`config.mk`:
```
export PLATFORM = ihp-sg13g2
export DESIGN_NAME = dvp_capture
export DESIGN_NICKNAME = d
export VERILOG_FILES = /design/src/rtl/dvp_capture.sv
export SDC_FILE = /design/constraint.sdc
export NUM_CORES = 1
export LEC_CHECK = 0
export BUFFER_PORTS_ARGS = -buffer_cell sg13g2_buf_2
export CELL_PAD_IN_SITES_DETAIL_PLACEMENT = 1
export CELL_PAD_IN_SITES_GLOBAL_PLACEMENT = 2
export CORE_ASPECT_RATIO = 0.9
export CORE_MARGIN = 20
export CORE_UTILIZATION = 30
export DETAILED_ROUTE_END_ITERATION = 6
export HOLD_SLACK_MARGIN = 0.15
export PLACE_DENSITY_LB_ADDON = 0.1
export SLEW_MARGIN = 15
export SYNTH_ARGS = -nofsm -noshare
export SYNTH_HDL_FRONTEND = slang
export SYNTH_SLANG_ARGS = --single-unit
```
`constraint.sdc`:
```
create_clock -name dvp_pixel_clk -period 1.3 [get_ports dvp_pixel_clk]
set_input_delay 0.195 -clock dvp_pixel_clk [delete_from_list [all_inputs] [get_ports dvp_pixel_clk]]
set_output_delay 0.195 -clock dvp_pixel_clk [all_outputs]
set_load 0.05 [all_outputs]
```
`src/rtl/dvp_capture.sv`:
```
`default_nettype none
// ============================================================================
// Module      : dvp_capture
// Description : DVP sensor capture. Assembles RGB565 byte pairs into RGB888
//               pixels with coordinates and locks onto stable frame geometry.
// Revision    : 1.0 - initial release
// ============================================================================
module dvp_capture #(
    parameter int H_ACTIVE    = 1280,
    parameter int V_ACTIVE    = 720,
    parameter int LOCK_FRAMES = 2
) (
    input  logic        dvp_pixel_clk,
    input  logic        rst_n,
    input  logic        dvp_vsync,
    input  logic        dvp_de,
    input  logic [7:0]  dvp_data,
    output logic        pix_valid,
    output logic [23:0] pix_rgb,
    output logic [11:0] pix_x,
    output logic [10:0] pix_y,
    output logic        pix_sof,
    output logic        pix_eol,
    output logic        frame_locked,
    output logic        line_err,
    output logic        frame_err
);

    localparam logic [1:0] S_SEARCH = 2'd0;
    localparam logic [1:0] S_CHECK  = 2'd1;
    localparam logic [1:0] S_LOCKED = 2'd2;

    localparam logic [11:0] C_H_ACTIVE = 12'(H_ACTIVE);
    localparam logic [11:0] C_H_LAST   = 12'(H_ACTIVE - 1);
    localparam logic [10:0] C_V_ACTIVE = 11'(V_ACTIVE);
    localparam logic [3:0]  C_LOCK     = 4'(LOCK_FRAMES);

    // input stage and edge history
    logic        vsync_q, vsync_prev_q;
    logic        de_q, de_prev_q;
    logic [7:0]  data_q;

    // line / frame tracking
    logic        phase_q, phase_d;
    logic [7:0]  hi_q, hi_d;
    logic [11:0] x_q, x_d;
    logic        line_over_q, line_over_d;
    logic        skip_q, skip_d;
    logic [10:0] y_q, y_d;
    logic        frame_bad_q, frame_bad_d;

    // lock FSM
    logic [1:0]  state_q, state_d;
    logic [3:0]  good_cnt_q, good_cnt_d;

    // output registers
    logic        pix_valid_q, pix_valid_d;
    logic [23:0] pix_rgb_q, pix_rgb_d;
    logic [11:0] pix_x_q, pix_x_d;
    logic [10:0] pix_y_q, pix_y_d;
    logic        pix_sof_q, pix_sof_d;
    logic        pix_eol_q, pix_eol_d;
    logic        line_err_q, line_err_d;
    logic        frame_err_q, frame_err_d;
    logic        frame_locked_q, frame_locked_d;

    logic        vsync_rise;
    logic        de_fall;
    logic        byte_live;
    logic        word_done;
    logic        line_end;
    logic        line_bad;
    logic        x_in_range;
    logic        y_in_range;
    logic        emit;
    logic        frame_good;
    logic [15:0] word;
    logic [23:0] rgb888;

    always_ff @(posedge dvp_pixel_clk or negedge rst_n) begin
        if (!rst_n) begin
            vsync_q      <= 1'b0;
            vsync_prev_q <= 1'b0;
            de_q         <= 1'b0;
            de_prev_q    <= 1'b0;
            data_q       <= 8'd0;
        end else begin
            vsync_q      <= dvp_vsync;
            vsync_prev_q <= vsync_q;
            de_q         <= dvp_de;
            de_prev_q    <= de_q;
            data_q       <= dvp_data;
        end
    end

    always_comb begin
        vsync_rise = vsync_q & ~vsync_prev_q;
        de_fall    = ~de_q & de_prev_q;
        // A line cut by vsync is ignored until de drops
        byte_live  = de_q & ~skip_q & ~vsync_rise;
        word_done  = byte_live & phase_q;
        line_end   = de_fall & ~skip_q & ~vsync_rise;
        x_in_range = (x_q < C_H_ACTIVE);
        y_in_range = (y_q < C_V_ACTIVE);
        line_bad   = (x_q != C_H_ACTIVE) | line_over_q | phase_q;
        emit       = word_done & (state_q != S_SEARCH) & x_in_range & y_in_range;
        frame_good = (y_q == C_V_ACTIVE) & ~frame_bad_q;
        word       = {hi_q, data_q};
        rgb888     = {word[15:11], word[15:13],
                      word[10:5],  word[10:9],
                      word[4:0],   word[4:2]};
    end

    always_comb begin
        phase_d     = byte_live ? ~phase_q : 1'b0;
        hi_d        = (byte_live & ~phase_q) ? data_q : hi_q;
        skip_d      = skip_q;
        x_d         = x_q;
        line_over_d = line_over_q;
        y_d         = y_q;
        frame_bad_d = frame_bad_q;

        if (vsync_rise) begin
            skip_d = de_q;
        end else if (!de_q) begin
            skip_d = 1'b0;
        end

        if (vsync_rise) begin
            x_d         = 12'd0;
            line_over_d = 1'b0;
            y_d         = 11'd0;
            frame_bad_d = 1'b0;
        end else begin
            if (word_done) begin
                if (x_in_range) begin
                    x_d = x_q + 12'd1;
                end else begin
                    line_over_d = 1'b1;
                end
                if (!x_in_range || !y_in_range) begin
                    frame_bad_d = 1'b1;
                end
            end
            if (de_fall) begin
                x_d         = 12'd0;
                line_over_d = 1'b0;
            end
            if (line_end) begin
                if (y_in_range) begin
                    y_d = y_q + 11'd1;
                end
                if (line_bad || !y_in_range) begin
                    frame_bad_d = 1'b1;
                end
            end
        end
    end

    always_comb begin
        state_d     = state_q;
        good_cnt_d  = good_cnt_q;
        frame_err_d = 1'b0;
        if (vsync_rise) begin
            case (state_q)
                S_SEARCH: begin
                    state_d    = S_CHECK;
                    good_cnt_d = 4'd0;
                end
                S_CHECK: begin
                    if (frame_good) begin
                        good_cnt_d = good_cnt_q + 4'd1;
                        if (good_cnt_q + 4'd1 == C_LOCK) begin
                            state_d = S_LOCKED;
                        end
                    end else begin
                        good_cnt_d = 4'd0;
                    end
                end
                S_LOCKED: begin
                    if (!frame_good) begin
                        state_d     = S_CHECK;
                        good_cnt_d  = 4'd0;
                        frame_err_d = 1'b1;
                    end
                end
                default: begin
                    state_d    = S_SEARCH;
                    good_cnt_d = 4'd0;
                end
            endcase
        end
    end

    always_comb begin
        pix_valid_d    = emit;
        pix_rgb_d      = emit ? rgb888 : pix_rgb_q;
        pix_x_d        = emit ? x_q : pix_x_q;
        pix_y_d        = emit ? y_q : pix_y_q;
        pix_sof_d      = emit & (x_q == 12'd0) & (y_q == 11'd0);
        pix_eol_d      = emit & (x_q == C_H_LAST);
        line_err_d     = line_end & line_bad & (state_q != S_SEARCH);
        frame_locked_d = (state_d == S_LOCKED);
    end

    always_ff @(posedge dvp_pixel_clk or negedge rst_n) begin
        if (!rst_n) begin
            phase_q        <= 1'b0;
            hi_q           <= 8'd0;
            x_q            <= 12'd0;
            line_over_q    <= 1'b0;
            skip_q         <= 1'b0;
            y_q            <= 11'd0;
            frame_bad_q    <= 1'b0;
            state_q        <= S_SEARCH;
            good_cnt_q     <= 4'd0;
            pix_valid_q    <= 1'b0;
            pix_rgb_q      <= 24'd0;
            pix_x_q        <= 12'd0;
            pix_y_q        <= 11'd0;
            pix_sof_q      <= 1'b0;
            pix_eol_q      <= 1'b0;
            line_err_q     <= 1'b0;
            frame_err_q    <= 1'b0;
            frame_locked_q <= 1'b0;
        end else begin
            phase_q        <= phase_d;
            hi_q           <= hi_d;
            x_q            <= x_d;
            line_over_q    <= line_over_d;
            skip_q         <= skip_d;
            y_q            <= y_d;
            frame_bad_q    <= frame_bad_d;
            state_q        <= state_d;
            good_cnt_q     <= good_cnt_d;
            pix_valid_q    <= pix_valid_d;
            pix_rgb_q      <= pix_rgb_d;
            pix_x_q        <= pix_x_d;
            pix_y_q        <= pix_y_d;
            pix_sof_q      <= pix_sof_d;
            pix_eol_q      <= pix_eol_d;
            line_err_q     <= line_err_d;
            frame_err_q    <= frame_err_d;
            frame_locked_q <= frame_locked_d;
        end
    end

    assign pix_valid    = pix_valid_q;
    assign pix_rgb      = pix_rgb_q;
    assign pix_x        = pix_x_q;
    assign pix_y        = pix_y_q;
    assign pix_sof      = pix_sof_q;
    assign pix_eol      = pix_eol_q;
    assign line_err     = line_err_q;
    assign frame_err    = frame_err_q;
    assign frame_locked = frame_locked_q;

endmodule
`default_nettype wire

```
==> results.yml <==
setup_path:
  path_max_fanout: 8
  r2r_slack_ns: 0.11
  endpoint_kind: "flop"
  regToRegStartpoint: "y_q[9]"
  crit_required_ns: 1.48
  critPathKind: "reg -> reg"
  slowest_stage: "dfrbpq_1"
  crit_chain: "nand3_1 > o21ai_1 > or2_1 > or2_1 > buf_1 > buf_4 > mux2_1"
  reg2reg_to: "pix_y[7]"
  r2r_cells: 7
  start_kind: "flop"
  cp_data_arrival_time_ns: 1.37
  cp_common_cell: "or2_1"
  cp-startpoint: "y_q[9]"
  critPathMaxStageDelay_ns: 0.19
cts:
  cts_tree: "done"
  numClockSinks: 98
  root_buffer: "buf_8"
  clock_latency_ns: 0.30
  clk_pin_slew_ns: 0.03
  cts-htree-levels: 4
  cts_buffers: 17
  clock_path_buffers: 2
  post_cts.repair.setup_buffers: 0
timing:
  drv_fanout: 1
  slew_violations: 0
  relSlewSlack: 0.907
  clock_skew_ns: 0.00531
  rsz0062_at_grt: "yes"
  setup_violations: 0
  tightestPinTransition_ns: 0.233
  period_minus_slack_ns: 1.19
  fmax_ghz: 0.840
  finalHoldViolCount: 0
  fin_tns_setup_ns: 0
  period_share: 0.916
synthesis:
  netlist_area_mm2: 0.00761
  synth_top_area_frac: 0.631
  synth_most_common_cell: "dfrbpq_1"
  ys_top_cells_by_count: "dfrbpq_1 (98), mux2_1 (45), nor2_1 (28), nand2_1 (21), buf_1 (17)"
  synth_top_area_cell: "dfrbpq_1"
  yosys-top-cells-area: "dfrbpq_1 (63%), mux2_1 (11%), nor2_1 (2.7%), buf_16 (2.4%), xnor2_1 (2.1%)"
  syn_nets: 351
  yosysWarnings: 1
  netlist_instances: 339
  ys_seq_elements: 98
  syn_area_per_cell_um2: 22.4
  synth.distinct_cells: 29
  yosysSeqAreaShare: 0.631
  ys.flop_type: "dfrbpq_1"
worst_hold_path:
  hold_path_end: "vsync_prev_q"
  hold_start: "vsync_q"
  hp-class: "reg -> reg"
  worstHoldPathCells: 0
cells_and_area:
  antennaDiodeCount: 0
  nFillCells: 1645
  layout-drive-gt1-share: 0.212
  stdcell_count: 486
  nets: 486
  area.growth.synth_to_final_pct: 23.7
grt:
  grt_pass1_wl_mm: 22.4
  grt_max_degree: 17
  antenna_found_initial: 0
  grt_pass1_vias: 3194
  grt.total_usage: 0.0515
  grt.overflow.total: 0
place:
  dpl.hpwl_mm: 11.1
  io_buffer_count: 64
  dp.cells: 445
  gp_congestion: 0.470
drt:
  viasPerCell: 5.84
  wl_per_cell_um: 29.9
  dr_total_vias: 2840
  drt_iter0_drc: 53
  antenna_left: 0
  wl_mm: 14.5
  firstDrtPassIters: 4
  drc: 0
power_and_ir_drop:
  p_per_area_mw_per_mm2: 913
  peakVddDrop_v: 0.0308
  p_leak_uw: 0.981
run_status:
  violations: "max-fanout violations"
  status: "finished, violations left"
floorplanning:
  start_util: 0.308
  die_h_um: 191
  taps: 0
  core_area_mm2: 0.0247
  die_area_mm2: 0.0397
  io_pins: 65
  die_w_um: 208
  rows: 39
job:
  cap_violations: 0
## power by group
part / internal [µW] / total (µW) / switching [µW]
clock: 1870 / 2800 / 923
sequential: 4480 / 4610 / 132
combinational: 401 / 1190 / 786
total: 6760 / 8600 / 1840
## cell families (layout without fill, tap and decap cells)
logic type                after synthesis  in the layout  share of synthesized area
and+or+nand+nor                       116            116                      0.138
DFF                                    98             98                      0.631
muxes                                  45             45                      0.107
buffers and inverters                  35            182                     0.0548
AOI/OAI and AO/OA                      29             29                     0.0384
xor gates and xnor gates               16             16                     0.0305
## metrics by stage
step | util | setup WS, ns | hold WS [ns] | total power, µW | area (µm²)
floorplan | - | 0.192 | 0.201 | 5460 | 7610
global placement | 0.340 | 0.00122 | 0.216 | 5840 | 8400
detailed placement | 0.340 | 0.0189 | 0.216 | 5850 | 8400
CTS | 0.380 | 0.00127 | 0.225 | 8710 | 9390
global route | 0.381 | -0.00358 | 0.236 | 8900 | 9420
finish | 0.381 | 0.109 | 0.223 | 8600 | 9420
## cells in the final DEF, fill, tap and decap left out
cell type,instances
dfrbpq_1,98
buf_2,71
buf_1,49
mux2_1,45
nor2_1,27
inv_1,26
nand2_1,21
buf_16,16
o21ai_1,14
nor3_1,12
nor4_1,11
xnor2_1,11
dlygate4sd3_1,10
nand4_1,8
buf_4,7
nand3_1,6
a21oi_1,6
nor2b_1,5
a21o_1,5
and2_1,5
xor2_1,5
nand2b_1,4
and3_1,3
or2_1,3
or3_1,3
a22oi_1,3
buf_8,3
nor4_2,2
and4_1,2
nor3_2,1
nor2_2,1
a221oi_1,1
nor2b_2,1
nand2_2,1
## flip-flops by register name, indices dropped and copies added, names as in the netlist, 2 cells and up
register    flops
data_q          8
pix_rgb        16
good_cnt_q      4
hi_q            8
pix_x          12
state_q         2
x_q            12
y_q            11
pix_y          11
## worst max-delay path: cells and delay by family, from the launching register on
| family | cells | cell delay (ns) |
|---|---|---|
| buffers and inverters | 2 | 0.32 |
| and+or+nand+nor | 3 | 0.27 |
| DFF | 1 | 0.19 |
| muxes | 1 | 0.16 |
| AOI/OAI and AO/OA | 1 | 0.12 |
## worst max-delay path by stage
| stage | cells after the start | slack, ns | to |
|---|---|---|---|
| floorplan | 7 | 0.19 | pix_sof |
| global placement | 6 | 0.001 | good_cnt_q[0] |
| CTS | 6 | 0.001 | good_cnt_q[0] |
| finish | 7 | 0.11 | pix_y[7] |
| global route | 7 | -0.004 | pix_y[7] |
| detailed placement | 6 | 0.02 | good_cnt_q[0] |
## what timing repair did
item	in CTS	in global routing
setup endpoints to repair	0	6
hold buffers	10	0
gates resized for setup	0	6
endpoints found under the hold margin	10	0
## area by class of cell
class / instances / area (µm²) / share of cell area
repair buffers: 139 / 1310 / 0.139
clock buffers: 17 / 749 / 0.0796
clock inverters: 14 / 76.2 / 0.00809
inverters: 12 / 65.3 / 0.00694
flip-flops and latches: 98 / 4800 / 0.510
multi-input cells: 206 / 2410 / 0.256
## metal layers
metal,share of wire,global-route usage,routed length (µm),vias to the layer above
Metal5,0.00096,0,14,-
Metal4,0.0040,0,58,6
Metal3,0.46,0.0853,6680,18
Metal2,0.54,0.124,7780,1281
Metal1,-,-,-,1535
Power figures use the tool's default switching activity.
